===== config.mk =====
export PLATFORM = ihp-sg13g2
export DESIGN_NAME = encoder_4to2_seq_flat
export DESIGN_NICKNAME = d
export VERILOG_FILES = /design/src/rtl/encoder_4to2_seq_pkg.sv /design/src/rtl/encoder_4to2_seq_if.sv /design/src/rtl/encoder_4to2_seq_sync_fifo.sv /design/src/rtl/encoder_4to2_seq.sv /design/src/flat_wrapper.sv
export SDC_FILE = /design/constraint.sdc
export NUM_CORES = 1
export LEC_CHECK = 0
export BUFFER_PORTS_ARGS = -buffer_cell sg13g2_buf_2
export CAP_MARGIN = 15
export CELL_PAD_IN_SITES_DETAIL_PLACEMENT = 1
export CELL_PAD_IN_SITES_GLOBAL_PLACEMENT = 2
export CORE_AREA = 25 25 89 92
export DETAILED_ROUTE_END_ITERATION = 10
export DIE_AREA = 0 0 114 117
export GPL_TIMING_DRIVEN = 0
export PLACE_DENSITY = 0.75
export RECOVER_POWER = 100
export SLEW_MARGIN = 20
export SYNTH_ARGS = -nofsm -noshare
export SYNTH_HDL_FRONTEND = slang
export SYNTH_SLANG_ARGS = --single-unit

===== constraint.sdc =====
create_clock -name clk -period 1.2 [get_ports clk]
set_input_delay 0.18 -clock clk [delete_from_list [all_inputs] [get_ports clk]]
set_output_delay 0.18 -clock clk [all_outputs]
set_load 0.05 [all_outputs]

===== src/rtl/encoder_4to2_seq_pkg.sv =====
// Shared definitions for the 4-to-2 sequential encoder.
//   CODE_W / REQ_W : widths of an encoded index and of the request vector
//   code_t / req_t : matching types
//   prio_enc()     : highest-set-bit encoder, priority 3 > 2 > 1 > 0
package encoder_pkg;

  localparam int unsigned CODE_W = 2;
  localparam int unsigned REQ_W  = 4;

  typedef logic [CODE_W-1:0] code_t;
  typedef logic [REQ_W-1:0]  req_t;

  // Returns 0 for an all-zero vector; callers qualify with |r.
  function automatic code_t prio_enc(input req_t r);
    code_t c;
    c = '0;
    if (r[3])      c = code_t'(3);
    else if (r[2]) c = code_t'(2);
    else if (r[1]) c = code_t'(1);
    else           c = code_t'(0);
    return c;
  endfunction

endpackage


===== src/rtl/encoder_4to2_seq_if.sv =====
// Request/result bundle of the encoder.
//   en        : enable for new request edges
//   in        : level request lines
//   out_ready : downstream accept
//   out       : code at queue head
//   out_valid : out holds a valid code
//   drop      : one-cycle pulse, a request edge was lost
//   busy      : requests pending or queue non-empty
// master = requester/consumer side, slave = encoder side.
interface encoder_4to2_seq_if;
  import encoder_pkg::*;

  logic  en;
  req_t  in;
  logic  out_ready;
  code_t out;
  logic  out_valid;
  logic  drop;
  logic  busy;

  modport master (
    output en, in, out_ready,
    input  out, out_valid, drop, busy
  );

  modport slave (
    input  en, in, out_ready,
    output out, out_valid, drop, busy
  );
endinterface


===== src/rtl/encoder_4to2_seq_sync_fifo.sv =====
// Synchronous FIFO for encoded indices.
//   clk, rst_n : clock, asynchronous active-low reset
//   push, din  : write request and data (ignored when full without a pop)
//   pop, dout  : read request and head data (dout is 0 while empty)
//   full, empty, count : occupancy status
// DEPTH must be a power of two so the pointers wrap naturally.
module sync_fifo #(
  parameter int unsigned WIDTH = 2,
  parameter int unsigned DEPTH = 2
) (
  input  logic                     clk,
  input  logic                     rst_n,
  input  logic                     push,
  input  logic                     pop,
  input  logic [WIDTH-1:0]         din,
  output logic [WIDTH-1:0]         dout,
  output logic                     full,
  output logic                     empty,
  output logic [$clog2(DEPTH):0]   count
);

  localparam int unsigned PW = $clog2(DEPTH);
  localparam int unsigned CW = PW + 1;

  logic [WIDTH-1:0] mem_q [DEPTH];
  logic [WIDTH-1:0] mem_d [DEPTH];
  logic [PW-1:0]    wr_ptr_q, wr_ptr_d;
  logic [PW-1:0]    rd_ptr_q, rd_ptr_d;
  logic [CW-1:0]    count_q, count_d;
  logic             do_push, do_pop;

  assign full  = (count_q == CW'(DEPTH));
  assign empty = (count_q == '0);
  assign count = count_q;
  assign dout  = empty ? '0 : mem_q[rd_ptr_q];

  always_comb begin
    do_pop   = pop && !empty;
    do_push  = push && (!full || do_pop);
    mem_d    = mem_q;
    wr_ptr_d = wr_ptr_q;
    rd_ptr_d = rd_ptr_q;
    count_d  = count_q;
    if (do_push) begin
      mem_d[wr_ptr_q] = din;
      wr_ptr_d        = wr_ptr_q + PW'(1);
    end
    if (do_pop) begin
      rd_ptr_d = rd_ptr_q + PW'(1);
    end
    case ({do_push, do_pop})
      2'b10:   count_d = count_q + CW'(1);
      2'b01:   count_d = count_q - CW'(1);
      default: count_d = count_q;
    endcase
  end

  always_ff @(posedge clk or negedge rst_n) begin
    if (!rst_n) begin
      mem_q    <= '{default: '0};
      wr_ptr_q <= '0;
      rd_ptr_q <= '0;
      count_q  <= '0;
    end else begin
      mem_q    <= mem_d;
      wr_ptr_q <= wr_ptr_d;
      rd_ptr_q <= rd_ptr_d;
      count_q  <= count_d;
    end
  end

endmodule


===== src/rtl/encoder_4to2_seq.sv =====
// Sequential 4-to-2 priority encoder with edge-triggered requests.
//   clk, rst_n : clock, asynchronous active-low reset
//   bus        : encoder_4to2_seq_if.slave (en, in, out_ready -> out,
//                out_valid, drop, busy)
// Rising edges on in (while en) latch a pending bit; each cycle the highest
// pending bit is granted into an output FIFO of DEPTH entries.
module encoder_4to2_seq
  import encoder_pkg::*;
#(
  parameter int unsigned DEPTH = 2
) (
  input  logic               clk,
  input  logic               rst_n,
  encoder_4to2_seq_if.slave  bus
);

  localparam int unsigned CW = $clog2(DEPTH) + 1;

  req_t          in_q, in_d;
  req_t          pending_q, pending_d;
  logic          drop_q, drop_d;
  req_t          rise, grant_mask;
  code_t         grant_code, fifo_dout;
  logic          push, pop, can_push;
  logic          fifo_full, fifo_empty;
  logic [CW-1:0] fifo_count;

  always_comb begin
    in_d       = bus.in;
    rise       = bus.in & ~in_q & {REQ_W{bus.en}};
    pop        = !fifo_empty && bus.out_ready;
    // A full queue still accepts when its head leaves in the same cycle.
    can_push   = !fifo_full || pop;
    push       = can_push && (|pending_q);
    grant_code = prio_enc(pending_q);
    grant_mask = push ? (req_t'(1) << grant_code) : '0;
    // New rise wins over the clear of a bit granted this cycle.
    pending_d  = (pending_q & ~grant_mask) | rise;
    drop_d     = |(rise & pending_q & ~grant_mask);
  end

  always_ff @(posedge clk or negedge rst_n) begin
    if (!rst_n) begin
      in_q      <= '0;
      pending_q <= '0;
      drop_q    <= 1'b0;
    end else begin
      in_q      <= in_d;
      pending_q <= pending_d;
      drop_q    <= drop_d;
    end
  end

  sync_fifo #(
    .WIDTH (CODE_W),
    .DEPTH (DEPTH)
  ) u_fifo (
    .clk   (clk),
    .rst_n (rst_n),
    .push  (push),
    .pop   (pop),
    .din   (grant_code),
    .dout  (fifo_dout),
    .full  (fifo_full),
    .empty (fifo_empty),
    .count (fifo_count)
  );

  assign bus.out       = fifo_dout;
  assign bus.out_valid = (fifo_count != '0);
  assign bus.drop      = drop_q;
  assign bus.busy      = (|pending_q) | bus.out_valid;

endmodule


===== src/flat_wrapper.sv =====
// flat-port wrapper written by rule: the top's interface ports become plain ports
module encoder_4to2_seq_flat import encoder_pkg::*;
#(
  parameter int unsigned DEPTH = 2
)
  (clk, rst_n, bus_en, bus_in, bus_out_ready, bus_out, bus_out_valid, bus_drop, bus_busy);
  encoder_4to2_seq_if bus_i ();
  input  logic clk;
  input  logic rst_n;
  input wire logic [$bits(bus_i.en)-1:0] bus_en;
  input wire logic [$bits(bus_i.in)-1:0] bus_in;
  input wire logic [$bits(bus_i.out_ready)-1:0] bus_out_ready;
  output wire logic [$bits(bus_i.out)-1:0] bus_out;
  output wire logic [$bits(bus_i.out_valid)-1:0] bus_out_valid;
  output wire logic [$bits(bus_i.drop)-1:0] bus_drop;
  output wire logic [$bits(bus_i.busy)-1:0] bus_busy;
  assign bus_i.en = bus_en;
  assign bus_i.in = bus_in;
  assign bus_i.out_ready = bus_out_ready;
  assign bus_out = bus_i.out;
  assign bus_out_valid = bus_i.out_valid;
  assign bus_drop = bus_i.drop;
  assign bus_busy = bus_i.busy;
  encoder_4to2_seq #(.DEPTH(DEPTH)) u_core (.clk(clk), .rst_n(rst_n), .bus(bus_i));
endmodule

==> reports/qor.csv, run 1 <==
stage,metric,value,unit
run_status,status,completed,
final_layout,Final #Nets,113,
power,Pleak,146,nW
flow_run,max_cap viols,0,
clock_tree,Num CTS Buffers,5,
route,Detailed Route WL,2770,µm
floorplanning,Well Taps,0,
floorplanning,die height,117,µm
place,pre-CTS setup slack,153,ps
grt,Metal2 usage,8.28,%
grt,vias in the first global route,714,
final_layout,"commonest non-fill, non-tap cell in the layout",dfrbpq_1,
sta,Final Skew,4.95,ps
clock_tree,cts hold-fix bufs,0,
sta,final setup violation count,0,
worst_setup_path,WP data arrival,1120,ps
worst_setup_path,slowest cell delay on critical path,220,ps
grt,GRT Total Usage,3.27,%
clock_tree,CTS Buffer Depth,2,
route,average routed wire per standard cell,26.1,µm
power,VDD IR-drop max,3.22,mV
sta,final worst slack,155,ps
final_layout,# fillers,303,
sta,Least-Margin Pin Slew,225,ps
clock_tree,clk root buf,buf_2,
worst_setup_path,WP data required,1280,ps
power,Pwr per Cell Area,1080,mW/mm²
grt,GR Util Metal3,5.08,%
sta,RSZ-0062 raised after global routing,false,
worst_setup_path,crit path max fanout,6,
sta,max-fanout violation count,0,
yosys,sequential share of the synthesized area,57.2,%
clock_tree,clk sinks,17,
yosys,Syn Nets,89,
sta,Setup TNS Final,0,ps
grt,grt ovf,0,
yosys,"Top FF cell, synth",dfrbpq_1,
grt,first-pass GRT wire length,4510,µm
yosys,"flops & latches, synth",17,
yosys,Syn Std Cell Area,0.00146,mm²
final_layout,area delta synth->final,12.8,%
route,Residual DRC,0,
yosys,Synth area leaders,"dfrbpq_1 57%, nor2_1 4.0%, a21oi_1 3.7%",
floorplanning,Starting Density,35.7,%
final_layout,share of cells above drive strength 1,13.2,%
worst_hold_path,WHS Path Cells,1,
worst_setup_path,"CP delay by family, top",simple AND/OR/NAND/NOR gates,
worst_setup_path,CP endpoint kind,register,
worst_setup_path,r2r setup slk,160,ps
place,GP Congestion,0.500,
worst_setup_path,crit path max-delay cell type,dfrbpq_1,
clock_tree,Resized Gates After CTS,0,
grt,largest net degree at the start of global routing,9,
final_layout,most frequent cells in the layout,"17 x dfrbpq_1, 12 x buf_1, 10 x inv_1, 10 x buf_2, 9 x nor2_1",
sta,"Min Clock Period, post-route",1040,ps
worst_setup_path,worst reg-to-reg path cell count,5,
place,post-detail-place hpwl,2100,µm
clock_tree,CTS tree,built,
clock_tree,clock latency on the worst-skew pair,200,ps
floorplanning,die area,0.0133,mm²
grt,Metal4 Use GR,0,%
yosys,syn avg cell area,18.0,µm²
sta,final hold violations,0,
route,vias per cell,5.84,
floorplanning,Die Wd,114,µm
clock_tree,clock transition at the registers of the reported paths,60,ps
clock_tree,CTS H-tree depth,2,
yosys,Synth Warn #,1,
sta,fmax,0.957,GHz
yosys,post-synth top area cell,dfrbpq_1,
floorplanning,Core Region,0.00407,mm²
route,number of nets with antenna violations after routing,0,
yosys,Netlist cell types,24,
sta,Max Transition Viols Final,0,
floorplanning,row count,17,
yosys,post-synth top area share,57.2,%
worst_setup_path,Crit Path Category,register to register,
sta,fin crit share,87.1,%
route,Iter 0 DRT Violations,20,
route,TritonRoute pass-1 iters,3,
worst_setup_path,Worst Path Buf+Inv,1,
sta,Slew headroom,91.0,%
grt,GRT busiest layer,Metal2,
route,via count,619,
worst_setup_path,cells along the critical path,nor4_2 -> buf_1 -> nor2_1 -> nand2_1 -> mux2_1,
worst_hold_path,worst hold-check path type,primary input to register,
floorplanning,I/O Pins,13,
worst_setup_path,Worst path depth,5,
grt,initial antenna violation count,0,
place,Port Buffers,11,
final_layout,Antenna diodes,0,
worst_setup_path,CP startpoint kind,register,
yosys,Synth Instances,81,
-- report_power, final --
part	total [mW]	switching, mW	internal [mW]
Clock	0.226	0.136	0.0902
Sequential	1.06	0.0887	0.968
Combinational	0.488	0.291	0.197
-- state kept, by name, indices dropped and copies added (netlist names) --
signal,cells
u_core.u_fifo.mem_q,4
u_core.u_fifo.rd_ptr_q,1
u_core.u_fifo.count,2
u_core.in_q,4
u_core.pending_q,4
u_core.u_fifo.wr_ptr_q,1
u_core.bus.drop,1
-- path summary, 6_finish.rpt --
path	to	startpoint
min in group asynchronous	u_core.u_fifo.mem_q[3]	rst_n
setup / recovery	u_core.u_fifo.mem_q[1]	u_core.pending_q[2]
max in group asynchronous	u_core.in_q[0]	rst_n
hold reg to reg	u_core.u_fifo.wr_ptr_q	u_core.u_fifo.wr_ptr_q
setup reg to reg	u_core.u_fifo.mem_q[1]	u_core.pending_q[2]
hold / removal	u_core.in_q[0]	bus_in[0]
-- Yosys cell counts, drive strengths merged, types with 2 or more instances --
cell	instances
a21oi	6
a22oi	4
and2	3
dfrbpq	17
inv	7
mux2	3
nand2	7
nand2b	4
nand3	2
nor2	9
nor2b	3
nor3	2
o21ai	5
xnor2	2
-- cell families (layout without fill, tap and decap cells) --
kind of cell | after synthesis | in the layout | synth area share (%)
AOI/OAI and AO/OA | 16 | 16 | 10.7
xor gates and xnor gates | 3 | 3 | 2.99
buffers and inverters | 8 | 33 | 3.62
DFF | 17 | 17 | 57.2
muxes | 3 | 3 | 3.74
and+or+nand+nor | 34 | 34 | 21.7
-- layout make-up --
cell class / instances / area, µm² / area share, %
plain buffers: 1 / 14.5 / 0.884
clock buffers: 5 / 45.4 / 2.76
clock inverters: 3 / 16.3 / 0.994
inverters: 7 / 38.1 / 2.32
multi-input cells: 56 / 562 / 34.3
flip-flops and latches: 17 / 833 / 50.7
repair buffers: 17 / 132 / 8.07
-- metal layers --
metal	routed length [µm]	share of wire, %
Metal2	1590	57
Metal3	1180	43
Metal5	0	0
Metal4	0	0
-- metrics by stage --
stage | total power, mW | utilization [%] | hold slack, ps | std cells | area, µm²
after floorplan | 1.41 | - | 212 | 81 | 1460
after global placement | 1.53 | 38.2 | 276 | 92 | 1550
after detailed placement | 1.56 | 38.7 | 279 | 95 | 1580
after CTS | 1.80 | 40.8 | 67.9 | 106 | 1660
after global routing | 1.87 | 40.3 | 51.0 | 106 | 1640
final | 1.77 | 40.3 | 70.1 | 106 | 1640
-- timing repair --
item                                    in CTS  in global routing
setup buffers                                3                  0
hold endpoints to repair                     0                  0
endpoints found under the setup margin       1                  0
(Power assumes the default switching activity.)
==> run 2, diff against run 1 <==
Settings changed: ABC_AREA set to 1.
==> run 2 against run 1 <==
Compared with the run above: via count fell by 0.16%; non-clock buffer count up 1; global-route usage is 0.33 points lower; clock skew grew 1.6 ps; synthesized area shrank 3.0%; routed wire length fell by 8.6%; first-iteration DRC count increased by 60%; synthesized cell count up 4.9%; count of clock-buffer cells in the layout stayed put; cell count rose by 5.7%; utilization decreased by 0.67 points; flip-flop and latch count did not move.
==> reports/qor.csv, run 2 <==
stage,metric,value,unit,change
yosys,"flops & latches, synth",17,,unchanged
grt,vias in the first global route,694,,-2.8%
clock_tree,clk sinks,17,,unchanged
final_layout,# fillers,308,,+1.7%
route,Detailed Route WL,2530,µm,-8.6%
final_layout,Largest regs,"u_core.in_q: 4 flops, u_core.pending_q: 4 flops, u_core.u_fifo.mem_q: 4 flops",,
route,via count,618,,-0.16%
floorplanning,Starting Density,34.7,%,-1.1 points
yosys,"Top FF cell, synth",dfrbpq_1,,
floorplanning,Die Wd,114,µm,unchanged
worst_setup_path,CP startpoint kind,register,,
sta,"Min Clock Period, post-route",1080,ps,+33.0 ps
clock_tree,clk root buf,buf_2,,
route,vias per cell,5.52,,-5.5%
yosys,Synth area leaders,"dfrbpq_1 59%, inv_1 6.2%, nand3_1 4.5%",,
yosys,Synth Warn #,1,,unchanged
yosys,Syn Std Cell Area,0.00141,mm²,-3.0%
yosys,Syn Nets,93,,+4.5%
sta,Max Transition Viols Final,0,,unchanged
final_layout,most frequent cells in the layout,"19 x inv_1, 17 x dfrbpq_1, 14 x buf_1",,
yosys,Synth Instances,85,,+4.9%
final_layout,share of cells above drive strength 1,12.5,%,-0.71 points
sta,final hold violations,0,,unchanged
sta,fin crit share,89.8,%,+2.7 points
flow_run,max_cap viols,0,,unchanged
worst_hold_path,worst hold-check path type,primary input to register,,
route,Iter 0 DRT Violations,32,,+60%
clock_tree,clock latency on the worst-skew pair,190,ps,about the same
route,average routed wire per standard cell,22.6,µm,-13%
yosys,top-count cell post-synth,dfrbpq_1,,
power,Pleak,149,nW,+2.0%
grt,first-pass GRT wire length,4080,µm,-9.4%
yosys,Post-synth top cells,"17 x dfrbpq_1, 16 x inv_1, 8 x nand2_1",,
worst_setup_path,WP data required,1020,ps,-260 ps
worst_hold_path,hold wc startpoint,bus_in[2],,
floorplanning,I/O Pins,13,,unchanged
yosys,sequential share of the synthesized area,59.0,%,+1.8 points
final_layout,Final #Nets,119,,+5.3%
sta,Least-Margin Pin Slew,247,ps,+21.4 ps
route,Residual DRC,0,,unchanged
final_layout,Antenna diodes,0,,unchanged
place,Port Buffers,12,,+1
final_layout,area of the multi-input gates,474,µm²,-16%
place,GP Congestion,0.491,,-1.7%
grt,grt ovf,0,,unchanged
sta,Slew headroom,90.2,%,-0.85 points
yosys,post-synth top area share,59.0,%,+1.8 points
floorplanning,Well Taps,0,,unchanged
yosys,post-synth top area cell,dfrbpq_1,,
yosys,Netlist cell types,17,,-29%
grt,largest net degree at the start of global routing,9,,unchanged
place,post-detail-place hpwl,1950,µm,-7.0%
clock_tree,clock transition at the registers of the reported paths,60,ps,about the same
worst_setup_path,Crit. Startpoint,u_core.pending_q[2],,
power,Pwr per Cell Area,1100,mW/mm²,+1.8%
sta,RSZ-0062 raised after global routing,false,,
floorplanning,die area,0.0133,mm²,unchanged
worst_setup_path,crit path max fanout,5,,-1
worst_setup_path,WP data arrival,900,ps,-220 ps
yosys,syn avg cell area,16.6,µm²,-7.6%
sta,Setup TNS Final,0,ps,unchanged
power,power consumption,1.77,mW,+0.12%
final_layout,sequential cell area,833,µm²,unchanged
clock_tree,CTS Buffer Depth,2,,unchanged
route,Metal3 Wirelength,1180,µm,about the same
worst_setup_path,Crit Path Category,register to primary output,,
route,number of nets with antenna violations after routing,0,,unchanged
grt,initial antenna violation count,0,,unchanged
floorplanning,die height,117,µm,unchanged
floorplanning,row count,17,,unchanged
sta,final setup violation count,0,,unchanged
sta,Final Skew,6.51,ps,+1.57 ps
clock_tree,CTS H-tree depth,2,,unchanged
sta,fmax,0.928,GHz,-3.1%
grt,GRT Total Usage,2.93,%,-0.33 points
floorplanning,Core Region,0.00407,mm²,unchanged
worst_setup_path,CP endpoint kind,primary output,,
route,wl on Metal2,1340,µm,-15%
final_layout,"commonest non-fill, non-tap cell in the layout",inv_1,,
clock_tree,Num CTS Buffers,5,,unchanged
clock_tree,CTS tree,built,,
power,VDD IR-drop max,4.71,mV,+46%
run_status,status,completed,,
route,WL Metal4,6,µm,+6 µm
worst_setup_path,worst r2r src,u_core.u_fifo.count[1],,
route,TritonRoute pass-1 iters,4,,+1
final_layout,area delta synth->final,14.4,%,
sta,max-fanout violation count,0,,unchanged
[run 2: cell types whose count changed in the layout (fill, tap and decap cells not counted), sizes merged, moves of 3 or more]
| cell | before | now |
|---|---|---|
| inv | 10 | 20 |
| nand3 | 2 | 7 |
| a22oi | 4 | 0 |
| and2 | 3 | 0 |
| mux2 | 3 | 0 |
| nand2 | 7 | 10 |
[run 2: layout make-up]
class	instances	area share, %
Inverter	17	5.84
Timing Repair Buffer	19	9.44
Clock inverter	3	1.01
Multi-Input combinational cell	51	29.3
Sequential cell	17	51.6
Clock buffer	5	2.81
[run 2: critical path: stages, from the launching register on]
cell	delay, ps
dfrbpq_1	220
nor2_2	110
nand3_1	140
inv_2	70
nand2_1	50
buf_4	110
[run 2: what timing repair did]
item	CTS	global route
pin swaps	1	2
setup endpoints to repair	1	1
gates resized for setup	0	1
setup buffers	1	4
hold buffers	0	0
[run 2: per-stage QoR]
stage | instances | utilization (%) | hold WS (ps) | setup WS (ps) | cell area, µm²
2_1_floorplan | 85 | - | 212 | 158 | 1410
3_3_place_gp | 97 | 37.3 | 278 | 195 | 1520
3_5_place_dp | 99 | 37.7 | 277 | 192 | 1530
4_1_cts | 108 | 39.4 | 69.4 | 41.4 | 1600
5_1_grt | 112 | 39.7 | 61.3 | 17.0 | 1610
6_report | 112 | 39.7 | 76.1 | 122 | 1610
[run 2: kinds of logic (layout without fill, tap and decap cells)]
family	count (synthesis)	count (layout)	share of synthesized area, %
AO/OA/AOI/OAI	15	15	10.2
XOR/XNOR	3	3	3.08
buffers and inverters	17	44	6.68
flip-flops	17	17	59.0
AND/OR/NAND/NOR	33	33	21.1
[run 2: where the power goes]
group          total, mW  switching [mW]  internal [mW]
combinational      0.525           0.356          0.169
sequential          1.02          0.0544          0.963
clock              0.229           0.139         0.0904
[run 2: path summary, 6_finish.rpt]
kind	endpoint	cells after the start	slack (ps)
worst max-delay path	bus_busy	5	120
worst min-delay path	u_core.in_q[2]	1	80
worst max register to register	u_core.u_fifo.count[1]	6	150
worst min register to register	u_core.u_fifo.mem_q[1]	2	300
max in group asynchronous	u_core.u_fifo.mem_q[0]	3	390
min in group asynchronous	u_core.u_fifo.mem_q[1]	1	230
[run 2: per-layer routing]
layer	GRT usage [%]	share of wire [%]	vias to the layer above
Metal1	-	-	335
Metal2	6.82	53	281
Metal3	5.06	47	2
Metal4	0	0.24	0
Metal5	0	0	-
==> run 3, diff against run 2 <==
Settings changed: RECOVER_POWER 100 to 25.
==> run 3 against run 2 <==
Compared with the run above: design area increased by 0.90%; register-to-register slack improved by 80 ps; via count increased by 0.16%; global-route usage unchanged; count of clock-buffer cells in the layout unchanged; critical path type unchanged.
==> reports/qor.csv, run 3 (same netlist as run 2, synthesis figures left out) <==
stage,metric,value,unit,change
clock_tree,clock transition at the registers of the reported paths,60,ps,about the same
route,via count,619,,+0.16%
floorplanning,Starting Density,34.7,%,unchanged
route,Residual DRC,0,,unchanged
sta,max-fanout violation count,0,,unchanged
sta,Final Skew,6.34,ps,-0.171 ps
place,dpl cell area,0.00153,mm²,unchanged
power,Pleak,149,nW,-0.29%
final_layout,share of cells above drive strength 1,16.1,%,+3.6 points
worst_setup_path,CP startpoint kind,register,,
final_layout,Largest regs,"u_core.in_q: 4 flops, u_core.pending_q: 4 flops, u_core.u_fifo.mem_q: 4 flops",,
sta,Slew headroom,90.2,%,about the same
worst_setup_path,r2r setup slk,230,ps,+80 ps
worst_setup_path,CP endpoint kind,primary output,,
worst_hold_path,Worst Hold End,u_core.in_q[2],,
flow_run,max_cap viols,0,,unchanged
clock_tree,clk root buf,buf_2,,
sta,Max Transition Viols Final,0,,unchanged
sta,final hold slack,76.0,ps,-0.0624 ps
worst_hold_path,hold wc startpoint,bus_in[2],,
grt,GRT Total Usage,2.93,%,unchanged
sta,Least-Margin Pin Slew,245,ps,-1.74 ps
final_layout,sequential cell area,833,µm²,unchanged
route,number of nets with antenna violations after routing,0,,unchanged
worst_setup_path,WP data arrival,900,ps,about the same
sta,Setup TNS Final,0,ps,unchanged
clock_tree,CTS tree,built,,
floorplanning,die area,0.0133,mm²,unchanged
floorplanning,Core Region,0.00407,mm²,unchanged
worst_hold_path,WHS Path Cells,1,,unchanged
clock_tree,Num CTS Buffers,5,,unchanged
clock_tree,CTS H-tree depth,2,,unchanged
clock_tree,clk sinks,17,,unchanged
clock_tree,clock latency on the worst-skew pair,190,ps,about the same
worst_setup_path,worst reg-to-reg path cell count,6,,unchanged
final_layout,# fillers,306,,-0.65%
final_layout,Final #Nets,119,,unchanged
grt,vias in the first global route,694,,unchanged
grt,initial antenna violation count,0,,unchanged
final_layout,fin area,0.00163,mm²,+0.90%
worst_setup_path,crit path max fanout,5,,unchanged
place,GP Congestion,0.491,,unchanged
power,Pwr per Cell Area,1100,mW/mm²,-0.20%
worst_setup_path,Crit Path Category,register to primary output,,
run_status,status,completed,,
worst_setup_path,RR Endpoint,u_core.u_fifo.count[1],,
sta,fin crit share,89.6,%,-0.19 points
place,post-detail-place hpwl,1950,µm,unchanged
floorplanning,I/O Pins,13,,unchanged
final_layout,"commonest non-fill, non-tap cell in the layout",inv_1,,
sta,final hold violations,0,,unchanged
grt,largest net degree at the start of global routing,9,,unchanged
route,Iter 0 DRT Violations,33,,+3.1%
clock_tree,CTS Buffer Depth,2,,unchanged
final_layout,utilization after layout,40.0,%,+0.36 points
final_layout,area delta synth->final,15.4,%,
route,average routed wire per standard cell,22.5,µm,-0.16%
sta,final setup violation count,0,,unchanged
worst_setup_path,worst r2r src,u_core.pending_q[2],,
sta,RSZ-0062 raised after global routing,false,,
place,Port Buffers,12,,unchanged
route,Detailed Route WL,2520,µm,-0.16%
final_layout,Antenna diodes,0,,unchanged
final_layout,most frequent cells in the layout,"19 x inv_1, 17 x dfrbpq_1, 12 x buf_1",,
floorplanning,die height,117,µm,unchanged
power,power consumption,1.78,mW,+0.70%
route,TritonRoute pass-1 iters,4,,unchanged
power,VDD IR-drop max,4.71,mV,about the same
route,vias per cell,5.53,,+0.16%
sta,fmax,0.930,GHz,+0.21%
grt,first-pass GRT wire length,4080,µm,unchanged
final_layout,area of the multi-input gates,484,µm²,+2.3%
floorplanning,row count,17,,unchanged
floorplanning,Die Wd,114,µm,unchanged
grt,grt ovf,0,,unchanged
floorplanning,Well Taps,0,,unchanged
sta,"Min Clock Period, post-route",1080,ps,-2.26 ps
worst_hold_path,worst hold-check path type,primary input to register,,
worst_setup_path,WP data required,1020,ps,about the same
## run 3: report_power, final
part	internal [mW]	switching (mW)
clock network	0.0904	0.139
logic	0.176	0.360
registers	0.963	0.0558
total	1.23	0.555
## run 3: routing by layer
metal	track usage, %	wire [µm]
Metal2	6.82	1330
Metal3	5.06	1180
Metal4	0	9
Metal5	0	0
## run 3: area by class of cell
type,instances,share of cell area (%)
Sequential cell,17,51.1
Multi-Input combinational cell,51,29.7
Timing Repair Buffer,19,9.58
Inverter,17,5.79
Clock buffer,5,2.78
Clock inverter,3,1.00
## run 3: critical path: stages (launching register included)
cell      delay, ps
dfrbpq_1        220
nor2_2          110
nand3_1         140
inv_2            70
nand2_1          50
buf_4           110
## run 3: worst max-delay path by stage
stage                            from         end  cells past startpoint
2_1_floorplan  u_core.u_fifo.count[0]  bus_out[0]                      4
3_3_place_gp      u_core.pending_q[2]    bus_busy                      5
3_5_place_dp      u_core.pending_q[2]    bus_busy                      5
4_1_cts           u_core.pending_q[2]    bus_busy                      5
5_1_grt           u_core.pending_q[2]    bus_busy                      5
6_report          u_core.pending_q[2]    bus_busy                      5
## run 3: metrics by stage
| stage | cells | worst slack [ps] |
|---|---|---|
| 4_1_cts | 108 | 41.4 |
| 3_5_place_dp | 99 | 192 |
| 5_1_grt | 112 | 20.4 |
| 2_1_floorplan | 85 | 158 |
| 3_3_place_gp | 97 | 195 |
| 6_report | 112 | 125 |
## run 3: what timing repair did
action | 4_1_cts | 5_1_grt
pin swaps | 1 | 2
hold buffers | 0 | 0
endpoints found under the setup margin | 1 | 1
setup buffers | 1 | 4
resized for setup | 0 | 1
